Note: the PDK is modified. The flow below ran on IHP SG13G2 with a modified .lib file, in which the cells' delays, pin capacitances and power were randomly rescaled. The results are therefore not those of the original IHP SG13G2. The other PDK files (.lef, .gds, wire RC) are unchanged.

File: src/rtl/note_scheduler.sv
// Chart-driven note launcher and score keeper for the four lane droppers.
// Latency: launch/chart_addr one edge after the launch condition; score/combo one edge after an event.
// Backpressure: none; the dropper bank accepts every launch pulse, events are consumed every frame.
module note_scheduler #(
  parameter int HIT_PTS   = 10,
  parameter int ADDR_W    = 6,
  parameter int MAX_FRAME = 4095
) (
  input  logic              frame_clk,
  input  logic              Reset_n,
  input  logic [7:0]        keycode,
  input  logic [7:0]        keycode_second,
  output logic [ADDR_W-1:0] chart_addr,
  input  logic [15:0]       chart_data,
  output logic [3:0]        launch,
  input  logic [3:0]        hit_evt,
  input  logic [3:0]        miss_evt,
  output logic [15:0]       score,
  output logic [7:0]        combo,
  output logic [7:0]        max_combo,
  output logic [11:0]       song_frame,
  output logic [1:0]        game_state
);

  typedef enum logic [1:0] {
    ST_IDLE  = 2'd0,
    ST_PLAY  = 2'd1,
    ST_DRAIN = 2'd2,
    ST_DONE  = 2'd3
  } state_t;

  localparam logic [7:0]  KEY_START = 8'h2C;
  localparam logic [7:0]  KEY_ACK   = 8'h01;
  localparam logic [7:0]  KEY_ABORT = 8'h29;
  localparam logic [11:0] FRAME_MAX = 12'(MAX_FRAME);
  localparam logic [16:0] PTS17     = 17'(HIT_PTS);

  state_t              state_q, state_d;
  logic [6:0]          outst_q, outst_d;
  logic [ADDR_W-1:0]   addr_d;
  logic [3:0]          launch_d;
  logic [15:0]         score_d;
  logic [7:0]          combo_d, maxc_d;
  logic [11:0]         frame_d;

  // Chart entry fields; bit 14 carries nothing for this block.
  logic                entry_end;
  logic [1:0]          entry_lane;
  logic [11:0]         entry_frame;
  logic                unused_chart_bit;

  assign entry_end        = chart_data[15];
  assign entry_lane       = chart_data[13:12];
  assign entry_frame      = chart_data[11:0];
  assign unused_chart_bit = chart_data[14];

  // Either keyboard slot can carry a command key.
  logic key_start, key_ack, key_abort;
  assign key_start = (keycode == KEY_START) || (keycode_second == KEY_START);
  assign key_ack   = (keycode == KEY_ACK)   || (keycode_second == KEY_ACK);
  assign key_abort = (keycode == KEY_ABORT) || (keycode_second == KEY_ABORT);

  logic frame_at_max;
  assign frame_at_max = (song_frame == FRAME_MAX);

  // A lane reporting hit and miss together is scored as a miss only.
  logic [3:0] hit_only;
  logic [2:0] hit_cnt, miss_cnt;
  assign hit_only = hit_evt & ~miss_evt;
  assign hit_cnt  = 3'(hit_only[0]) + 3'(hit_only[1]) + 3'(hit_only[2]) + 3'(hit_only[3]);
  assign miss_cnt = 3'(miss_evt[0]) + 3'(miss_evt[1]) + 3'(miss_evt[2]) + 3'(miss_evt[3]);

  // Saturating score/combo candidates from this frame's events.
  logic [16:0] score_sum;
  logic [8:0]  combo_sum;
  logic [15:0] score_new;
  logic [7:0]  combo_new;

  // Event-derived score and combo values, independent of the game flow.
  always_comb begin
    score_sum = {1'b0, score} + (17'(hit_cnt) * PTS17);
    combo_sum = {1'b0, combo} + {6'd0, hit_cnt};
    score_new = score_sum[16] ? 16'hFFFF : score_sum[15:0];
    combo_new = 8'd0;
    if (miss_cnt == 3'd0) begin
      combo_new = combo_sum[8] ? 8'hFF : combo_sum[7:0];
    end
  end

  logic       launch_now;
  logic [7:0] out_up, out_down, out_diff;

  // Game flow, launch decision and outstanding-note accounting.
  always_comb begin
    state_d    = state_q;
    addr_d     = chart_addr;
    launch_d   = 4'b0000;
    score_d    = score;
    combo_d    = combo;
    maxc_d     = max_combo;
    frame_d    = song_frame;
    outst_d    = outst_q;
    launch_now = 1'b0;
    out_up     = 8'd0;
    out_down   = 8'd0;
    out_diff   = 8'd0;

    case (state_q)
      ST_IDLE: begin
        if (key_start) begin
          state_d = ST_PLAY;
          addr_d  = '0;
          frame_d = 12'd0;
          score_d = 16'd0;
          combo_d = 8'd0;
          maxc_d  = 8'd0;
          outst_d = 7'd0;
        end
      end
      ST_PLAY: begin
        frame_d = frame_at_max ? FRAME_MAX : song_frame + 12'd1;
        if (key_abort) begin
          state_d = ST_IDLE;
        end else if (entry_end || frame_at_max) begin
          // Song over: the timeout also drops any entry still pending.
          state_d = ST_DRAIN;
        end else if (song_frame >= entry_frame) begin
          launch_now = 1'b1;
          launch_d   = 4'b0001 << entry_lane;
          addr_d     = chart_addr + ADDR_W'(1);
        end
      end
      ST_DRAIN: begin
        frame_d = frame_at_max ? FRAME_MAX : song_frame + 12'd1;
        if (key_abort) begin
          state_d = ST_IDLE;
        end else if (outst_q == 7'd0) begin
          state_d = ST_DONE;
        end
      end
      ST_DONE: begin
        if (key_ack) begin
          state_d = ST_IDLE;
        end
      end
      default: state_d = ST_IDLE;
    endcase

    // Droppers only report while notes can be in flight.
    if ((state_q == ST_PLAY) || (state_q == ST_DRAIN)) begin
      score_d  = score_new;
      combo_d  = combo_new;
      maxc_d   = (combo_new > max_combo) ? combo_new : max_combo;
      out_up   = {1'b0, outst_q} + {7'd0, launch_now};
      out_down = {5'd0, hit_cnt} + {5'd0, miss_cnt};
      if (out_up > out_down) begin
        out_diff = out_up - out_down;
        outst_d  = out_diff[7] ? 7'h7F : out_diff[6:0];
      end else begin
        outst_d  = 7'd0;
      end
    end
  end

  // State and output registers.
  always_ff @(posedge frame_clk or negedge Reset_n) begin
    if (!Reset_n) begin
      state_q    <= ST_IDLE;
      chart_addr <= '0;
      launch     <= 4'b0000;
      score      <= 16'd0;
      combo      <= 8'd0;
      max_combo  <= 8'd0;
      song_frame <= 12'd0;
      outst_q    <= 7'd0;
    end else begin
      state_q    <= state_d;
      chart_addr <= addr_d;
      launch     <= launch_d;
      score      <= score_d;
      combo      <= combo_d;
      max_combo  <= maxc_d;
      song_frame <= frame_d;
      outst_q    <= outst_d;
    end
  end

  assign game_state = state_q;

endmodule

File: config.mk
export PLATFORM = ihp-sg13g2
export DESIGN_NAME = note_scheduler
export DESIGN_NICKNAME = d
export VERILOG_FILES = /design/src/rtl/note_scheduler.sv
export SDC_FILE = /design/constraint.sdc
export NUM_CORES = 1
export LEC_CHECK = 0
export ABC_AREA = 1
export CORE_MARGIN = 20
export CORE_UTILIZATION = 55
export CTS_CLUSTER_DIAMETER = 80
export DETAILED_ROUTE_END_ITERATION = 7
export DONT_BUFFER_PORTS = 1
export GPL_ROUTABILITY_DRIVEN = 0
export LIB_FILES = /design/modified/sg13g2_stdcell_typ_1p20V_25C.lib
export PLACE_DENSITY = 0.82
export SYNTH_ARGS = -nofsm -noshare
export SYNTH_HDL_FRONTEND = slang
export SYNTH_SLANG_ARGS = --single-unit
File: constraint.sdc
create_clock -name frame_clk -period 2.86 [get_ports frame_clk]
set_clock_uncertainty 0.05 [all_clocks]
set_input_delay 0.143 -clock frame_clk [delete_from_list [all_inputs] [get_ports frame_clk]]
set_output_delay 0.143 -clock frame_clk [all_outputs]
set_load 0.05 [all_outputs]
File: ihp-sg13g2_excerpts/config.mk
# Some lines of ihp-sg13g2/config.mk
# The design's config.mk overrides what is set with ?=.
export DONT_USE_CELLS += \
sg13g2_lgcp_1 \
sg13g2_sighold \
sg13g2_slgcp_1 \
sg13g2_dfrbp_2
export IO_PLACER_V ?= Metal2
export IO_PLACER_H ?= Metal3
export CORE_MARGIN ?= 17.5
export PLACE_DENSITY ?= 0.65
export MIN_ROUTING_LAYER    ?= Metal2
export MAX_ROUTING_LAYER    ?= Metal5
File: ihp-sg13g2_excerpts/tech.lef
# Some lines of ihp-sg13g2/lef/sg13g2_tech.lef
LAYER Metal1
  TYPE ROUTING ;
  DIRECTION HORIZONTAL ;
  PITCH 0.42 ;
  WIDTH 0.16 ;
END Metal1
LAYER Metal2
  TYPE ROUTING ;
  DIRECTION VERTICAL ;
  PITCH 0.48 ;
  WIDTH 0.20 ;
END Metal2
LAYER Metal3
  TYPE ROUTING ;
  DIRECTION HORIZONTAL ;
  PITCH 0.42 ;
  WIDTH 0.20 ;
END Metal3
LAYER Metal4
  TYPE ROUTING ;
  DIRECTION VERTICAL ;
  PITCH 0.48 ;
  WIDTH 0.20 ;
END Metal4
LAYER Metal5
  TYPE ROUTING ;
  DIRECTION HORIZONTAL ;
  PITCH 0.42 ;
  WIDTH 0.20 ;
END Metal5
# Some lines of ihp-sg13g2/lef/sg13g2_stdcell.lef
SITE CoreSite
  CLASS CORE ;
  SIZE 0.48 BY 3.78 ;
END CoreSite
File: ihp-sg13g2_excerpts/setRC.tcl
# Some lines of ihp-sg13g2/setRC.tcl
# Resistance in kohm and capacitance in pF, per um of wire. Final timing uses extracted values instead.
set_layer_rc -layer Metal2 -resistance 2.53519E-03 -capacitance 1.69121E-04
set_layer_rc -layer Metal3 -resistance 1.54329E-03 -capacitance 1.82832E-04
set_layer_rc -layer Metal4 -resistance 6.31424E-04 -capacitance 1.66454E-04
set_layer_rc -layer Metal5 -resistance 6.84051E-04 -capacitance 8.57431E-05
set_wire_rc -signal -resistance 2.07259E-03 -capacitance 1.73072E-04
set_wire_rc -clock -resistance 2.48603E-03 -capacitance 1.44812E-04
File: ihp-sg13g2_excerpts/modified/cells.lib
/* Modified .lib (not the original IHP SG13G2 values) */
/* Excerpt of the modified library that the flow read. Cells: for some kinds of gate, the type with
   the most total area after synthesis of the first run. It also covers part of the worst setup path
   after synthesis of the first run. Delay tables are given for some arcs of that path, cut to the
   rows and columns near its slews and loads. Further tables are examples, with their first few
   index points only. Everything else is left out. */
/* /design/modified/sg13g2_stdcell_typ_1p20V_25C.lib (modified) */
library (sg13g2_stdcell_typ_1p20V_25C) {
  delay_model : table_lookup;
  capacitive_load_unit (1,pf);
  leakage_power_unit : "1pW";
  time_unit : "1ns";
  voltage_unit : "1V";
  nom_voltage : 1.2;
  power_lut_template (POWER_7x7ds1) {
    variable_1 : input_transition_time;
    variable_2 : total_output_net_capacitance;
  }
  lu_table_template (TIMING_DELAY_7x7ds1) {
    variable_1 : input_net_transition;
    variable_2 : total_output_net_capacitance;
  }
  power_lut_template (passive_POWER_7x1ds1) {
    variable_1 : input_transition_time;
  }
  cell (sg13g2_a21oi_1) {
    area : 9.072;
    cell_leakage_power : 215.217;
    pin (Y) {
      direction : "output";
      function : "!((A1*A2)+B1)";
      timing () {
        related_pin : "A1";
        timing_sense : negative_unate;
        timing_type : combinational;
        cell_rise (TIMING_DELAY_7x7ds1) {
          index_1 ("0.0186, 0.0966, 0.174");
          index_2 ("0.001, 0.0234");
          values ( \
            "0.0745872, 0.284138", \
            "0.11551, 0.335748", \
            "0.137911, 0.379139" \
          );
        }
      }
    }
    pin (A1) {
      direction : "input";
      capacitance : 0.00250155;
    }
    pin (A2) {
      direction : "input";
      capacitance : 0.00253108;
    }
    pin (B1) {
      direction : "input";
      capacitance : 0.00238898;
    }
  }
  cell (sg13g2_and3_1) {
    area : 12.7008;
    cell_leakage_power : 148.129;
    pin (X) {
      direction : "output";
      function : "(A*B*C)";
      timing () {
        related_pin : "A";
        timing_sense : positive_unate;
        timing_type : combinational;
        cell_rise (TIMING_DELAY_7x7ds1) {
          index_1 ("0.0186, 0.0966");
          index_2 ("0.001, 0.0234");
          values ( \
            "0.149235, 0.274743", \
            "0.202022, 0.328378" \
          );
        }
      }
    }
    pin (A) {
      direction : "input";
      capacitance : 0.00230751;
    }
    pin (B) {
      direction : "input";
      capacitance : 0.00228811;
    }
    pin (C) {
      direction : "input";
      capacitance : 0.00229546;
    }
  }
  cell (sg13g2_buf_1) {
    area : 7.2576;
    cell_leakage_power : 210.705;
    pin (X) {
      direction : "output";
      function : "A";
    }
    pin (A) {
      direction : "input";
      capacitance : 0.00226339;
    }
  }
  cell (sg13g2_buf_4) {
    area : 14.5152;
    pin (X) {
      direction : "output";
      function : "A";
      timing () {
        related_pin : "A";
        timing_sense : positive_unate;
        timing_type : combinational;
        cell_rise (TIMING_DELAY_7x7ds1) {
          index_1 ("0.0186, 0.0966");
          index_2 ("0.001, 0.0936");
          values ( \
            "0.107003, 0.221173", \
            "0.169969, 0.285925" \
          );
        }
      }
    }
    pin (A) {
      direction : "input";
      capacitance : 0.00370215;
    }
  }
  cell (sg13g2_dfrbpq_1) {
    area : 48.9888;
    cell_leakage_power : 546.252;
    pin (Q) {
      direction : "output";
      function : "IQ";
      timing () {
        related_pin : "CLK";
        timing_sense : non_unate;
        timing_type : rising_edge;
        cell_rise (TIMING_DELAY_7x7ds1) {
          index_1 ("0.0186, 0.0966");
          index_2 ("0.039, 0.0648");
          values ( \
            "0.304603, 0.387253", \
            "0.348604, 0.430843" \
          );
        }
      }
    }
    pin (CLK) {
      direction : "input";
      capacitance : 0.00340671;
      internal_power () {
        rise_power (passive_POWER_7x1ds1) {
          index_1 ("0.0186, 0.0966");
          values ( \
            "0.00894791, 0.00863501" \
          );
        }
      }
    }
    pin (D) {
      direction : "input";
      capacitance : 0.00174613;
    }
    pin (RESET_B) {
      direction : "input";
      capacitance : 0.00625659;
    }
    ff (IQ,IQN) {
      clear : "RESET_B'";
      clocked_on : "CLK";
      next_state : "D";
    }
  }
  cell (sg13g2_inv_1) {
    area : 5.4432;
    cell_leakage_power : 79.384;
    pin (Y) {
      direction : "output";
      function : "!(A)";
      timing () {
        related_pin : "A";
        timing_sense : negative_unate;
        timing_type : combinational;
        cell_rise (TIMING_DELAY_7x7ds1) {
          index_1 ("0.0186, 0.0966");
          index_2 ("0.001, 0.0234, 0.039");
          values ( \
            "0.0380447, 0.157059, 0.237053", \
            "0.0736918, 0.235651, 0.318833" \
          );
        }
      }
    }
    pin (A) {
      direction : "input";
      capacitance : 0.00295347;
    }
  }
  cell (sg13g2_nand2_1) {
    area : 7.2576;
    cell_leakage_power : 95.8698;
    pin (Y) {
      direction : "output";
      function : "!(A*B)";
      internal_power () {
        related_pin : "B";
        rise_power (POWER_7x7ds1) {
          index_1 ("0.0186, 0.0966");
          index_2 ("0.001, 0.0234, 0.039");
          values ( \
            "0.00168797, 0.00181564, 0.00179428", \
            "0.00155596, 0.00169785, 0.00170234" \
          );
        }
      }
    }
    pin (A) {
      direction : "input";
      capacitance : 0.00239532;
    }
    pin (B) {
      direction : "input";
      capacitance : 0.00247184;
    }
  }
  cell (sg13g2_nand3_1) {
    area : 9.072;
    pin (Y) {
      direction : "output";
      function : "!(A*B*C)";
      timing () {
        related_pin : "A";
        timing_sense : negative_unate;
        timing_type : combinational;
        cell_fall (TIMING_DELAY_7x7ds1) {
          index_1 ("0.0966, 0.174");
          index_2 ("0.001, 0.0234");
          values ( \
            "0.105519, 0.329963", \
            "0.130162, 0.38354" \
          );
        }
      }
      timing () {
        related_pin : "C";
        timing_sense : negative_unate;
        timing_type : combinational;
        cell_fall (TIMING_DELAY_7x7ds1) {
          index_1 ("0.174, 0.3294");
          index_2 ("0.001, 0.0234");
          values ( \
            "0.151831, 0.380278", \
            "0.187338, 0.449052" \
          );
        }
      }
    }
    pin (A) {
      direction : "input";
      capacitance : 0.00239021;
    }
    pin (B) {
      direction : "input";
      capacitance : 0.00249788;
    }
    pin (C) {
      direction : "input";
      capacitance : 0.00247271;
    }
  }
  cell (sg13g2_nor2_1) {
    area : 7.2576;
    cell_leakage_power : 99.5082;
    pin (Y) {
      direction : "output";
      function : "!(A+B)";
    }
    pin (A) {
      direction : "input";
      capacitance : 0.00307109;
    }
    pin (B) {
      direction : "input";
      capacitance : 0.00294825;
    }
  }
  cell (sg13g2_nor2_2) {
    area : 10.8864;
    pin (Y) {
      direction : "output";
      function : "!(A+B)";
      timing () {
        related_pin : "B";
        timing_sense : negative_unate;
        timing_type : combinational;
        cell_rise (TIMING_DELAY_7x7ds1) {
          index_1 ("0.0186, 0.0966, 0.174");
          index_2 ("0.001, 0.0234");
          values ( \
            "0.0391367, 0.12514", \
            "0.064997, 0.167885", \
            "0.078304, 0.203632" \
          );
        }
      }
    }
    pin (A) {
      direction : "input";
      capacitance : 0.00586135;
    }
    pin (B) {
      direction : "input";
      capacitance : 0.00566036;
    }
  }
  cell (sg13g2_o21ai_1) {
    area : 9.072;
    cell_leakage_power : 172.23;
    pin (Y) {
      direction : "output";
      function : "!((A1+A2)*B1)";
      timing () {
        related_pin : "A1";
        timing_sense : negative_unate;
        timing_type : combinational;
        cell_fall (TIMING_DELAY_7x7ds1) {
          index_1 ("0.0186, 0.0966, 0.174, 0.3294");
          index_2 ("0.001, 0.0234");
          values ( \
            "0.050977, 0.155522", \
            "0.0805334, 0.194211", \
            "0.0988746, 0.226928", \
            "0.122617, 0.280004" \
          );
        }
      }
      internal_power () {
        related_pin : "B1";
        rise_power (POWER_7x7ds1) {
          index_1 ("0.0186, 0.0966");
          index_2 ("0.001, 0.0234");
          values ( \
            "0.00119104, 0.00155222", \
            "0.00108318, 0.00138622" \
          );
        }
      }
    }
    pin (A1) {
      direction : "input";
      capacitance : 0.00273096;
    }
    pin (A2) {
      direction : "input";
      capacitance : 0.00270589;
    }
    pin (B1) {
      direction : "input";
      capacitance : 0.0025998;
    }
  }
  cell (sg13g2_or2_1) {
    area : 9.072;
    cell_leakage_power : 127.533;
    pin (X) {
      direction : "output";
      function : "(A+B)";
      timing () {
        related_pin : "A";
        timing_sense : positive_unate;
        timing_type : combinational;
        cell_rise (TIMING_DELAY_7x7ds1) {
          index_1 ("0.0186, 0.0966, 0.174");
          index_2 ("0.001, 0.0234, 0.039");
          values ( \
            "0.062567, 0.135799, 0.184009", \
            "0.103819, 0.177631, 0.225901", \
            "0.130422, 0.205199, 0.253423" \
          );
        }
      }
    }
    pin (A) {
      direction : "input";
      capacitance : 0.00227125;
    }
    pin (B) {
      direction : "input";
      capacitance : 0.00211335;
    }
  }
  cell (sg13g2_xnor2_1) {
    area : 14.5152;
    cell_leakage_power : 370.057;
    pin (Y) {
      direction : "output";
      function : "!(A^B)";
      timing () {
        related_pin : "B";
        timing_sense : non_unate;
        timing_type : combinational;
        cell_fall (TIMING_DELAY_7x7ds1) {
          index_1 ("0.0966, 0.174");
          index_2 ("0.001, 0.0234, 0.039");
          values ( \
            "0.0952181, 0.244729, 0.336217", \
            "0.117485, 0.288602, 0.384336" \
          );
        }
      }
    }
    pin (A) {
      direction : "input";
      capacitance : 0.00517205;
    }
    pin (B) {
      direction : "input";
      capacitance : 0.00468125;
    }
  }
}
The following results are with the modified .lib, not the original.
# Word level (Yosys, flattened, before mapping)
# Cells that the tools add are included.
[classes]
addsub = 13
mul = 1
magnitude_cmp = 3
eq_ne = 18
n_shift = 1
mux = 39
n_bitwise = 2
n_reduce_logical = 18
[op_table]
columns = ["op", "n"]
rows = [
  ["two-way mux 16 bit", 4],
  ["two-way mux 8 bit", 7],
  ["two-way mux 7 bit", 5],
  ["== test 8 x 6 -> 1 bit, second input constant", 4],
  ["two-way mux 12 bit", 2],
  ["two-way mux 6 bit", 4],
  ["case mux 12 bit (2 select lines)", 1],
  ["adder 16 x 7 -> 17 bit", 1],
  ["== test 8 x 1 -> 1 bit, second input constant", 2],
  ["two-way mux 4 bit", 4],
  ["adder 12 x 1 -> 12 bit, second input constant", 1],
  ["== test 12 bit, second input constant", 1],
  [">= comparator 12 bit", 1],
  ["two-way mux 2 bit", 6],
  ["case mux 6 bit (2 select lines)", 1],
  ["inequality test 2 bit, second input constant", 5],
  ["adder 8 x 3 -> 9 bit", 1],
  ["adder 7 x 1 -> 8 bit", 1],
  ["greater-than comparator 8 x 4 -> 1 bit", 1],
  ["greater-than comparator 8 bit", 1],
  ["case mux 2 bit (4 select lines)", 1],
  ["nonzero test 2 bit", 4],
  ["subtractor 8 x 4 -> 8 bit", 1],
  ["zero test 7 bit", 1],
  ["22 further kinds", 35],
]
[totals]
register_bits = 63
inputBits = 42
out_inout_bits = 56
word_cells = 103

# Depth between registers and ports, before layout
# Gate-level depths: netlist of the first run.
[depth]
depth_word = 11
depth_mapped = 26
depth_no_buf = 26

# Least setup slack after synthesis of the first run
# Ideal clock, no wire load.
[synth_path]
path_kind = "register -> register"
startpoint = "reg song_frame[0]"
endpoint = "reg outst_q[0]"
setup_time_ns = 0.143
arrival_time_ns = 3.102
required_time_ns = 2.667
slack_ns = -0.436
path_stages_with_launch = 24
path_buffers = 2
period_less_slack_ns = 3.296
path_cell_list = "dfrbpq_1 nand3_1 nor2_1 nand2_2 nor2_2 nand2_2 nor2_2 nand2_2 nor2_2 nand2_2 nor2_2 nor4_2 nand2_2 xnor2_1 nor2_1 o21ai_1 o21ai_1 nand3_1 buf_2 nor2_2 nor2b_1 o21ai_1 buf_4 o21ai_1"
[synth_between]
elab_chain_cells = 10
word_cells_on_any_way = 13
classes_between = "add/sub (2); order compare (2); eq/ne (1); mux (7); reduce/logical (1)"
[synth_lines]
columns = ["item", "line_no", "text"]
rows = [
  ["from (decl)", "21", "output logic [11:0] song_frame,"],
  ["from (signal assigned)", "183", "song_frame <= frame_d;"],
  [">= comparator 12 bit / == test 12 bit (equally long branches)", "127, 64", ""],
  ["two-way mux 1 bit / logical OR 1 bit (equally long branches)", "127, 124", ""],
  ["two-way mux 1 bit (*)", "124", "end else if (entry_end || frame_at_max) begin"],
  ["two-way mux 1 bit (*)", "122", "if (key_abort) begin"],
  ["two-way mux 1 bit (*)", "108", "case (state_q)"],
  ["adder 7 x 1 -> 8 bit (*)", "154", "out_up = {1'b0, outst_q} + {7'd0, launch_now};"],
  ["subtractor 8 x 4 -> 8 bit", "157", "out_diff = out_up - out_down;"],
  ["two-way mux 7 bit", "158", "outst_d = out_diff[7] ? 7'h7F : out_diff[6:0];"],
  ["two-way mux 7 bit (*)", "156", "if (out_up > out_down) begin"],
  ["two-way mux 7 bit (*)", "150", "if ((state_q == ST_PLAY) || (state_q == ST_DRAIN)) begin"],
  ["to (signal assigned)", "184", "outst_q <= outst_d;"],
  ["to (decl)", "39", "logic [6:0] outst_q, outst_d;"],
]
# Every way passes the cells marked *; elsewhere a longest branch is shown, timed or not.
# A chain may end at the register's enable or synchronous reset.

# Worst setup path in the final report of the first run
[layout_path]
startpoint = "reg song_frame[1]"
endpoint = "reg outst_q[2]"
# Same word-level chain as after synthesis.

# Cells and area after synthesis of the first run, for the excerpt's cell types
[synth_cells_by_type]
columns = ["cell", "n", "total_area_um2"]
rows = [
  ["dfrbpq_1", 63, 3086.3],
  ["o21ai_1", 84, 762.0],
  ["nand2_1", 88, 638.7],
  ["nor2_1", 82, 595.1],
  ["inv_1", 83, 451.8],
  ["a21oi_1", 25, 226.8],
  ["nand3_1", 24, 217.7],
  ["xnor2_1", 15, 217.7],
  ["nor2_2", 11, 119.8],
  ["buf_1", 7, 50.8],
  ["or2_1", 2, 18.1],
  ["buf_4", 1, 14.5],
  ["and3_1", 1, 12.7],
  ["types not in the excerpt (18)", 118, 1266.3],
  ["all cells", 604, 7678.4],
]

# Cell delays on the worst setup path before layout of the first run
# Ideal clock, no wire load.
[synth_launch]
path_kind = "register -> register"
launch_clock_arrival_ns = 0.0000
[synth_arcs]
columns = ["cell", "arc", "edges", "in_slew_ns", "fanout", "load_cap_pF", "cell_delay_ns", "t_out_ns"]
rows = [
  ["dfrbpq_1", "CLK->Q", "rise->rise", 0.0000, 5, 0.0612, 0.3652, 0.3652],
  ["nand3_1", "C->Y", "rise->fall", 0.2927, 3, 0.0078, 0.2556, 0.6208],
  ["nor2_1", "B->Y", "fall->rise", 0.2001, 2, 0.0077, 0.1580, 0.7787],
  ["nand2_2", "A->Y", "rise->fall", 0.1385, 3, 0.0104, 0.1256, 0.9043],
  ["nor2_2", "B->Y", "fall->rise", 0.1129, 2, 0.0077, 0.1001, 1.0044],
  ["nand2_2", "A->Y", "rise->fall", 0.0835, 3, 0.0104, 0.1054, 1.1098],
  ["nor2_2", "B->Y", "fall->rise", 0.1129, 2, 0.0077, 0.1001, 1.2099],
  ["nand2_2", "A->Y", "rise->fall", 0.0827, 3, 0.0104, 0.1050, 1.3149],
  ["nor2_2", "B->Y", "fall->rise", 0.1155, 3, 0.0103, 0.1132, 1.4281],
  ["nand2_2", "A->Y", "rise->fall", 0.0958, 3, 0.0106, 0.1123, 1.5404],
  ["nor2_2", "B->Y", "fall->rise", 0.1116, 2, 0.0081, 0.1014, 1.6418],
  ["nor4_2", "D->Y", "rise->fall", 0.0841, 3, 0.0093, 0.0712, 1.7130],
  ["nand2_2", "B->Y", "fall->rise", 0.0726, 7, 0.0237, 0.1223, 1.8352],
  ["xnor2_1", "B->Y", "rise->fall", 0.1054, 2, 0.0052, 0.1265, 1.9617],
  ["nor2_1", "B->Y", "fall->rise", 0.0785, 3, 0.0110, 0.1468, 2.1085],
  ["o21ai_1", "A1->Y", "rise->fall", 0.1457, 2, 0.0078, 0.1292, 2.2377],
  ["o21ai_1", "B1->Y", "fall->rise", 0.0852, 2, 0.0049, 0.0692, 2.3069],
  ["nand3_1", "A->Y", "rise->fall", 0.0986, 1, 0.0026, 0.1220, 2.4289],
  ["buf_2", "A->X", "fall->fall", 0.0917, 6, 0.0186, 0.1800, 2.6089],
  ["nor2_2", "B->Y", "fall->rise", 0.0651, 3, 0.0085, 0.0867, 2.6956],
  ["nor2b_1", "A->Y", "rise->fall", 0.0762, 1, 0.0026, 0.0534, 2.7491],
  ["o21ai_1", "A2->Y", "fall->rise", 0.0340, 1, 0.0039, 0.0931, 2.8422],
  ["buf_4", "A->X", "rise->rise", 0.0923, 7, 0.0197, 0.1899, 3.0321],
  ["o21ai_1", "A1->Y", "rise->fall", 0.0599, 1, 0.0018, 0.0703, 3.1024],
]
[synth_capture]
arrival_time_ns = 3.1024
required_time_ns = 2.6668
slack_ns = -0.4356

The following results are with the modified .lib, not the original.
==> results of run 1 <==
## cells by family (layout without fill, tap and decap cells)
group / after synthesis / count (layout)
AO/OA/AOI/OAI: 117 / 117
XOR/XNOR: 18 / 18
buffers and inverters: 100 / 336
flip-flops: 63 / 63
AND/OR/NAND/NOR: 306 / 306
## synth_stat cells (all sizes together)
| library cell | number | area, um2 |
|---|---|---|
| nand3b | 4 | 50.8 |
| nand4 | 2 | 21.8 |
| nand2b | 9 | 81.6 |
| nor3 | 29 | 285 |
| inv | 87 | 488 |
| or2 | 2 | 18.1 |
| nand3 | 24 | 218 |
| nand2 | 106 | 835 |
| a22oi | 4 | 43.4 |
| a21oi | 29 | 285 |
| dfrbpq | 63 | 3090 |
| nor4 | 6 | 87.1 |
| and3 | 1 | 12.7 |
| xnor2 | 15 | 218 |
| nor2 | 93 | 715 |
| buf | 13 | 125 |
| o21ai | 84 | 762 |
| or4 | 1 | 14.5 |
| xor2 | 3 | 43.5 |
| nor2b | 29 | 288 |
## final cells by class
type | count | area, um2
inverter | 87 | 532
clock buffer | 32 | 508
multi-input combinational | 441 | 4180
fill | 547 | 3230
sequential | 63 | 3090
timing repair buffer | 217 | 1790
## stage by stage
stage / hold slack, ns / cell area, um2 / TNS (ns)
floorplan: 0.162 / 7730 / -4.51
global placement: 0.164 / 8540 / -6.27
detailed placement: 0.168 / 8540 / -12.40
CTS: 0.0203 / 9800 / -18.91
global route: 0.131 / 10100 / -15.54
finish: 0.102 / 10100 / -7.01
## report_power, final
| group | total (uW) | switching [uW] | internal [uW] |
|---|---|---|---|
| clock | 792 | 305 | 487 |
| sequential | 1580 | 321 | 1250 |
| combinational | 1670 | 1080 | 589 |
## path summary, 6_finish.rpt
path / start / endpoint / slack [ns] / depth (start not counted)
max in group asynchronous: Reset_n / max_combo[2]$_DFFE_PN0P_ / 1.15 / 4
min reg2reg: song_frame[3]$_DFFE_PN0P_ / song_frame[3]$_DFFE_PN0P_ / 0.36 / 2
min: keycode_second[3] / game_state[1]$_DFFE_PN0P_ / 0.10 / 4
max reg2reg: song_frame[1]$_DFFE_PN0P_ / outst_q[2]$_DFFE_PN0P_ / -0.78 / 23
max: song_frame[1]$_DFFE_PN0P_ / outst_q[2]$_DFFE_PN0P_ / -0.78 / 23
min in group asynchronous: Reset_n / chart_addr[3]$_DFFE_PN0P_ / 0.55 / 2
## layer usage
metal,share of wire,up-vias
Metal1,-,2459
Metal2,0.50,2314
Metal3,0.39,355
Metal4,0.11,2
Metal5,0.00019,-
## sequential cells by signal, summed over array words and instances (netlist names)
name,cells
max_combo,8
score,16
chart_addr,6
game_state,2
song_frame,12
outst_q,7
launch,4
combo,8
## worst max-delay path, stage by stage (launching register included)
cell and delay (ns):
dfrbpq_2 0.26, inv_4 0.07, o21ai_1 0.09, a22oi_1 0.13, nor3_2 0.12, nor2_1 0.07
nor2b_1 0.10, nor2_2 0.07, nor2b_2 0.09, nor2_2 0.06, nor2b_1 0.11, nor2b_1 0.08
o21ai_1 0.17, nand2_2 0.27, nor4_2 0.31, buf_8 0.24, nor3_1 0.08, o21ai_1 0.16
nand3_1 0.20, buf_2 0.23, buf_1 0.15, nor3_2 0.15, nor3_1 0.11, o21ai_1 0.11
## repair_timing
| item | CTS | global route |
|---|---|---|
| gates cloned | 0 | 0 |
| gates resized for setup | 27 | 41 |
| pin swaps | 13 | 31 |
| endpoints found under the setup margin | 10 | 47 |
| endpoints found under the hold margin | 68 | 0 |
| setup buffers | 72 | 44 |
| hold buffers | 8 | 0 |
==> flow_metrics.tcl, run 1 <==
set metrics [dict create \
    avgViaCountPerCell 6.11 \
    post-route-period-util 1.27 \
    grt_pass1_wl_um 31800 \
    power.total_uw 4040 \
    fin_cells 840 \
    grt_use_total 0.113 \
    hold_violations 0 \
    drv_fanout 1 \
    grt_busiest_layer "Metal2" \
    synth-simple-area-share 0.342 \
    io_pins 98 \
    core_um2 13300 \
    grtUsagemetal2 0.298 \
    required_ns 3.19 \
    path_clk_slew_ns 0.06 \
    status "finished, violations left" \
    hold_path_class "primary input to flop" \
    slew_headroom 0.827 \
    die_x_um 158 \
    leakage_uw 0.506 \
    via_count 5130 \
    dp.cells 718 \
    cts_max_level 4 \
    post-place-ws_ns -0.637 \
    clock-root-buffer "buf_4" \
    yosysSeqAreaShare 0.402 \
    clockBufferDepth 2 \
    drive_above_1_share 0.168 \
    antenna_found_initial 0 \
    crit_arrival_ns 3.97 \
    fin_util 0.758 \
    setup_ws_ns -0.779 \
    grt_overflow 0 \
    numCtsBuffers 17 \
    synthCells 604 \
    cts.sinks 63 \
    synth_cell_types 31 \
    first_iter_violations 386 \
    slew_violations 0 \
    p_per_area_nw_per_um2 400 \
    dr.pass1.iters 5 \
    syn2layout_area_growth_pct 31.6 \
    metal4_length_um 2390 \
    wl_metal2_um 10600 \
    rsz0062_at_grt "true" \
    final.min_clock_period_ns 3.64 \
    route.detailed.drc 0 \
    clock_latency_ns 0.53 \
    synth-compound-area-share 0.142 \
    placementRows 30 \
    ys_warn_count 1 \
    diodes 0 \
    timing.fmax_ghz 0.275 \
    end_kind "flop" \
    grtUsagemetal3 0.146 \
    grt_pass1_vias 4894 \
    route.metal3.wl_um 8300 \
    grt_max_degree 64 \
    layout_common_cells "buf_1, o21ai_1, nand2_1" \
    grtUsagemetal4 0.0288 \
    cts_tree "built" \
    dp_hpwl_um 13500 \
    vdd_ir_drop_max_v 0.00907 \
    violations "fanout limit, setup timing" \
    final_common_cell "buf_1" \
    synth-xor-area-share 0.0340 \
    syn_area_per_cell_um2 12.7 \
    syn-num-nets 646 \
    worst_pin_slew_ns 0.433 \
    numPortBuffers 0 \
    setup_viol 17 \
    synth_mux_area_frac 0 \
    taps 0 \
    syn_area_um2 7680 \
    routed_wl_um 21300 \
    initial_core_util 0.576 \
    synth_comb_area_leader "simple AND/OR/NAND/NOR gates" \
    synth_seq_cells 63 \
    wl_per_cell_um 25.4 \
    crit_type "flop to flop" \
    dieHeight_um 158 \
    drv_cap 0 \
    cp_max_fo 5 \
    critPathLaunchType "flop" \
    nets 869 \
    ant_nets 0 \
    die_area_um2 25000 \
]
Note: power is estimated with default switching activity, not from simulation.
==> run 2: changes to the inputs <==
--- a/config.mk
+++ b/config.mk
@@ -7,13 +7,13 @@
 export LEC_CHECK = 0
 export ABC_AREA = 1
 export CORE_MARGIN = 20
-export CORE_UTILIZATION = 55
+export CORE_UTILIZATION = 58
 export CTS_CLUSTER_DIAMETER = 80
 export DETAILED_ROUTE_END_ITERATION = 7
 export DONT_BUFFER_PORTS = 1
 export GPL_ROUTABILITY_DRIVEN = 0
 export LIB_FILES = /design/modified/sg13g2_stdcell_typ_1p20V_25C.lib
-export PLACE_DENSITY = 0.82
+export PLACE_DENSITY = 0.86
 export SYNTH_ARGS = -nofsm -noshare
 export SYNTH_HDL_FRONTEND = slang
 export SYNTH_SLANG_ARGS = --single-unit
The following results are with the modified .lib, not the original.
==> flow_metrics.tcl, run 2 (synthesized netlist as in run 1, its figures left out) <==
set metrics [dict create \
    leakage_uw 0.429 \
    wl_per_cell_um 28.8 \
    slew_headroom 0.806 \
    routed_wl_um 24400 \
    end_kind "flop" \
    critPathLaunchType "flop" \
    p_per_area_nw_per_um2 402 \
    path_clk_slew_ns 0.06 \
    grt_overflow 0 \
    grt_use_total 0.131 \
    vdd_ir_drop_max_v 0.00455 \
    diodes 0 \
    ant_nets 0 \
    violations "fanout limit, setup timing" \
    final.min_clock_period_ns 3.65 \
    largest_reg_flops 16 \
    via_count 5559 \
    hold_violations 0 \
    core_um2 12600 \
    final_common_cell "buf_1" \
    top_regs "score x16, song_frame x12" \
    nets 877 \
    grt_max_degree 64 \
    avgViaCountPerCell 6.56 \
    crit_arrival_ns 3.99 \
    slew_violations 0 \
    layout_common_cells "buf_1, o21ai_1, nand2_1" \
    reg2reg_slack_ns -0.79 \
    die_x_um 155 \
    cts.sinks 63 \
    clock-root-buffer "buf_4" \
    regMostFlops "score" \
    drv_fanout 1 \
    cp_max_fo 7 \
    crit_type "flop to flop" \
    status "finished, violations left" \
    cts_tree "built" \
    numPortBuffers 0 \
    dieHeight_um 155 \
    hold_path_class "primary input to flop" \
    rsz0062_at_grt "true" \
    clock_latency_ns 0.55 \
    setup_ws_ns -0.786 \
    post-route-period-util 1.27 \
    numCtsBuffers 17 \
    first_iter_violations 646 \
    dp_hpwl_um 13700 \
    fin_tns_setup_ns -10.61 \
    fin_hold_ws_ns 0.0347 \
    required_ns 3.20 \
    taps 0 \
    antenna_found_initial 0 \
    drv_cap 0 \
    dr.pass1.iters 5 \
    drive_above_1_share 0.148 \
    setup_viol 37 \
    initial_core_util 0.611 \
    placementRows 29 \
    cts_max_level 4 \
    syn2layout_area_growth_pct 30.3 \
    grt_pass1_wl_um 35100 \
    n_fill_cell 461 \
    worst_pin_slew_ns 0.487 \
    grt_pass1_vias 5113 \
    timing.fmax_ghz 0.274 \
    io_pins 98 \
    die_area_um2 24000 \
    route.detailed.drc 0 \
    clockBufferDepth 2 \
]
## run 2: changes by cell type in the layout (fill, tap and decap cells not counted), sizes merged
cell / before / now
buf: 241 / 248
## run 2: final cells by class
cell class,count,area [um2],share of cell area
Clock buffer,31,501,0.0501
Inverter,87,526,0.0526
Multi-Input combinational cell,441,4150,0.415
Sequential cell,63,3090,0.309
Timing Repair Buffer,225,1730,0.173
## run 2: repair_timing
item,4_1_cts,5_1_grt
hold endpoints to repair,68,0
pin swaps,8,39
resized for setup,21,27
setup buffers,90,39
setup endpoints to repair,10,48
hold buffers,8,0
## run 2: per-stage QoR
stage	total power [uW]	instances	utilization	cell area [um2]	setup WS, ns
5_1_grt	4190	847	0.795	10000	-1.03
2_1_floorplan	2450	604	-	7730	-0.278
3_3_place_gp	2810	722	0.681	8570	-0.304
3_5_place_dp	2890	722	0.681	8570	-0.666
4_1_cts	3790	850	0.789	9930	-0.400
6_report	4020	847	0.795	10000	-0.786
## run 2: power breakdown
group	internal, uW	total (uW)	switching, uW
clock network	485	813	327
registers	1250	1570	322
logic	516	1640	1120
## run 2: path summary, 6_finish.rpt
check	startpoint	end	cells after the start
setup / recovery	song_frame[1]$_DFFE_PN0P_	outst_q[6]$_DFFE_PN0P_	21
hold / removal	keycode[4]	game_state[0]$_DFFE_PN0P_	4
setup reg to reg	song_frame[1]$_DFFE_PN0P_	outst_q[6]$_DFFE_PN0P_	21
hold reg to reg	outst_q[5]$_DFFE_PN0P_	outst_q[5]$_DFFE_PN0P_	2
max in group asynchronous	Reset_n	chart_addr[3]$_DFFE_PN0P_	5
min in group asynchronous	Reset_n	score[8]$_DFFE_PN0P_	2
## run 2: routing by layer
metal   share of wire  wire [um]  global-route usage  vias up
Metal5         0.0016         39                   0        -
Metal4           0.15       3720              0.0355       10
Metal3           0.37       8980               0.164      548
Metal2           0.48      11700               0.352     2538
Metal1              -          -                   -     2463
## run 2: worst max-delay path, cell delays in order (launching register included)
cell and delay, ns:
dfrbpq_2 0.26, inv_4 0.06, o21ai_1 0.14, a22oi_1 0.19, nor3_2 0.14, nor2_2 0.07
nor2b_1 0.08, nor2_1 0.06, nor2b_1 0.15, nor2_2 0.09, nor2b_1 0.09, nor2b_1 0.06
o21ai_1 0.15, nand2_2 0.23, nor4_2 0.36, nand3_1 0.33, nor2b_2 0.21, buf_1 0.13
nor2_2 0.11, nor2b_1 0.07, o21ai_1 0.30, o21ai_1 0.15
==> run 3: changes to the inputs <==
--- a/config.mk
+++ b/config.mk
@@ -14,6 +14,8 @@
 export GPL_ROUTABILITY_DRIVEN = 0
 export LIB_FILES = /design/modified/sg13g2_stdcell_typ_1p20V_25C.lib
 export PLACE_DENSITY = 0.86
+export RECOVER_POWER = 50
+export SETUP_SLACK_MARGIN = 0.15
 export SYNTH_ARGS = -nofsm -noshare
 export SYNTH_HDL_FRONTEND = slang
 export SYNTH_SLANG_ARGS = --single-unit
The following results are with the modified .lib, not the original.
==> flow_metrics.tcl, run 3 (synthesized netlist as in run 1, its figures left out) <==
set metrics [dict create \
    slew_violations 0 \
    regMostFlops "score" \
    drv_cap 0 \
    cts.sinks 63 \
    min_path_cells 4 \
    numCtsBuffers 17 \
    rsz0062_at_grt "true" \
    syn2layout_area_growth_pct 35.1 \
    final_common_cell "buf_1" \
    crit_cells 24 \
    die_x_um 155 \
    r2r_start "song_frame[1]$_DFFE_PN0P_" \
    numPortBuffers 0 \
    ant_nets 0 \
    design_area_um2 10400 \
    cp_max_fo 5 \
    wl_metal2_um 11600 \
    final.min_clock_period_ns 3.71 \
    diodes 0 \
    end_kind "flop" \
    clock_latency_ns 0.54 \
    layout_common_cells "buf_1, o21ai_1, nand2_1" \
    hold_violations 0 \
    clockBufferDepth 2 \
    path_clk_slew_ns 0.06 \
    route.metal3.wl_um 9460 \
    taps 0 \
    post-route-period-util 1.30 \
    drv_fanout 1 \
    reg2reg_depth 24 \
    crit_type "flop to flop" \
    fin_tns_setup_ns -21.20 \
    min_from "keycode[0]" \
    core_um2 12600 \
    setup_viol 50 \
    placementRows 29 \
    slew_headroom 0.812 \
    reg2reg_slack_ns -0.85 \
    avgViaCountPerCell 6.87 \
    setup_ws_ns -0.848 \
    status "finished, violations left" \
    grt_max_degree 64 \
    p_per_area_nw_per_um2 400 \
    first_iter_violations 938 \
    antenna_found_initial 0 \
    initial_core_util 0.611 \
    grt_pass1_vias 4636 \
    grt_pass1_wl_um 29900 \
    slowest_delay_ns 0.28 \
    die_area_um2 24000 \
    hold_end "game_state[1]$_DFFE_PN0P_" \
    violations "fanout limit, setup timing" \
    nets 896 \
    worst_pin_slew_ns 0.471 \
    clock-root-buffer "buf_4" \
    drive_above_1_share 0.163 \
    wl_per_cell_um 30.7 \
    timing.fmax_ghz 0.270 \
    cts_max_level 4 \
    critPathLaunchType "flop" \
    top_regs "score x16, song_frame x12" \
    via_count 5952 \
    grt_overflow 0 \
    cts_tree "built" \
    routed_wl_um 26600 \
    required_ns 3.21 \
    critical-path-top-delay-family "simple AND/OR/NAND/NOR gates" \
    dpl-instance-area_um2 8580 \
    dieHeight_um 155 \
    worst-path-buf-inv 3 \
    fin_hold_ws_ns 0.178 \
    route.detailed.drc 0 \
    metal4_length_um 5410 \
    largest_reg_flops 16 \
    grt_use_total 0.108 \
    reg2reg_to "outst_q[6]$_DFFE_PN0P_" \
    io_pins 98 \
    dr.pass1.iters 4 \
    hold_path_class "primary input to flop" \
    vdd_ir_drop_max_v 0.00660 \
    dp_hpwl_um 13500 \
    path_cells "nand3_1 -> nor2_2 -> nand2_2 -> nor2_2 -> nand2_2 -> nor2_2 -> nand2_2 -> nor2_2 -> nand2_2 -> nor2_2 -> nor4_2 -> nand2_2 -> nor3_2 -> nor2_2 -> buf_1 -> nor3_2 -> o21ai_1 -> nand3_1 -> buf_2 -> buf_1 -> nor3_2 -> nand2_2 -> nand2_1 -> o21ai_1" \
    crit_arrival_ns 4.06 \
    crit_slowest_cell "nand3_1" \
    fin_util 0.825 \
    post-place-ws_ns -0.578 \
    leakage_uw 0.405 \
]
run 3: cell count changes in the layout (fill, tap and decap cells not counted), moves of 2 or more:
| cell | change |
|---|---|
| buf_8 | +8 |
| a21oi_1 | -7 |
| a21oi_2 | +7 |
| buf_2 | +6 |
| buf_1 | +4 |
| nor2b_1 | +4 |
| nor2b_2 | -4 |
| buf_16 | +2 |
| nor2_1 | +2 |
| nor2_2 | -2 |
run 3: layout make-up:
cell class | count | area [um2]
multi-input combinational | 441 | 4160
sequential | 63 | 3090
fill | 415 | 2200
timing repair buffer | 244 | 2090
inverter | 87 | 521
clock buffer | 32 | 508
run 3: worst max path at each step:
stage / from / endpoint / slack, ns
after floorplan: song_frame[2]$_DFFE_PN0P_ / outst_q[0]$_DFFE_PN0P_ / -0.28
after global placement: song_frame[1]$_DFFE_PN0P_ / outst_q[5]$_DFFE_PN0P_ / -0.29
after detailed placement: song_frame[1]$_DFFE_PN0P_ / outst_q[2]$_DFFE_PN0P_ / -0.58
after CTS: song_frame[1]$_DFFE_PN0P_ / outst_q[2]$_DFFE_PN0P_ / -0.41
after global routing: song_frame[0]$_DFFE_PN0P_ / outst_q[6]$_DFFE_PN0P_ / -1.09
final: song_frame[1]$_DFFE_PN0P_ / outst_q[6]$_DFFE_PN0P_ / -0.85
run 3: where the power goes:
group | internal, uW | total (uW) | switching (uW)
Sequential | 1250 | 1580 | 323
Combinational | 569 | 1770 | 1200
Clock | 487 | 810 | 323
run 3: worst reg2reg max path, stage by stage (launching register included):
cell and delay (ns):
dfrbpq_2 0.25, nand3_1 0.17, nor2_2 0.13, nand2_2 0.14
nor2_2 0.12, nand2_2 0.12, nor2_2 0.10, nand2_2 0.12
nor2_2 0.12, nand2_2 0.12, nor2_2 0.15, nor4_2 0.10
nand2_2 0.17, nor3_2 0.13, nor2_2 0.13, buf_1 0.16
nor3_2 0.07, o21ai_1 0.18, nand3_1 0.28, buf_2 0.25
buf_1 0.14, nor3_2 0.14, nand2_2 0.10, nand2_1 0.09
o21ai_1 0.07
run 3: metrics by stage:
step	power (uW)	cells
floorplan	2450	604
global placement	2810	723
detailed placement	2890	723
CTS	3780	816
global route	4330	867
finish	4150	867
run 3: timing repair:
| item | in CTS | in global routing |
|---|---|---|
| setup endpoints to repair | 19 | 52 |
| cloned | 0 | 0 |
| endpoints found under the hold margin | 68 | 0 |
| pin swaps | 20 | 26 |
| resized for setup | 27 | 42 |
| hold buffers | 8 | 0 |
| setup buffers | 53 | 40 |
run 3: metal layers:
metal / vias to the layer above / share of wire / global-route usage
Metal5: - / 0.0036 / 0
Metal4: 32 / 0.20 / 0.0112
Metal3: 709 / 0.36 / 0.145
Metal2: 2685 / 0.44 / 0.299
Metal1: 2526 / - / -
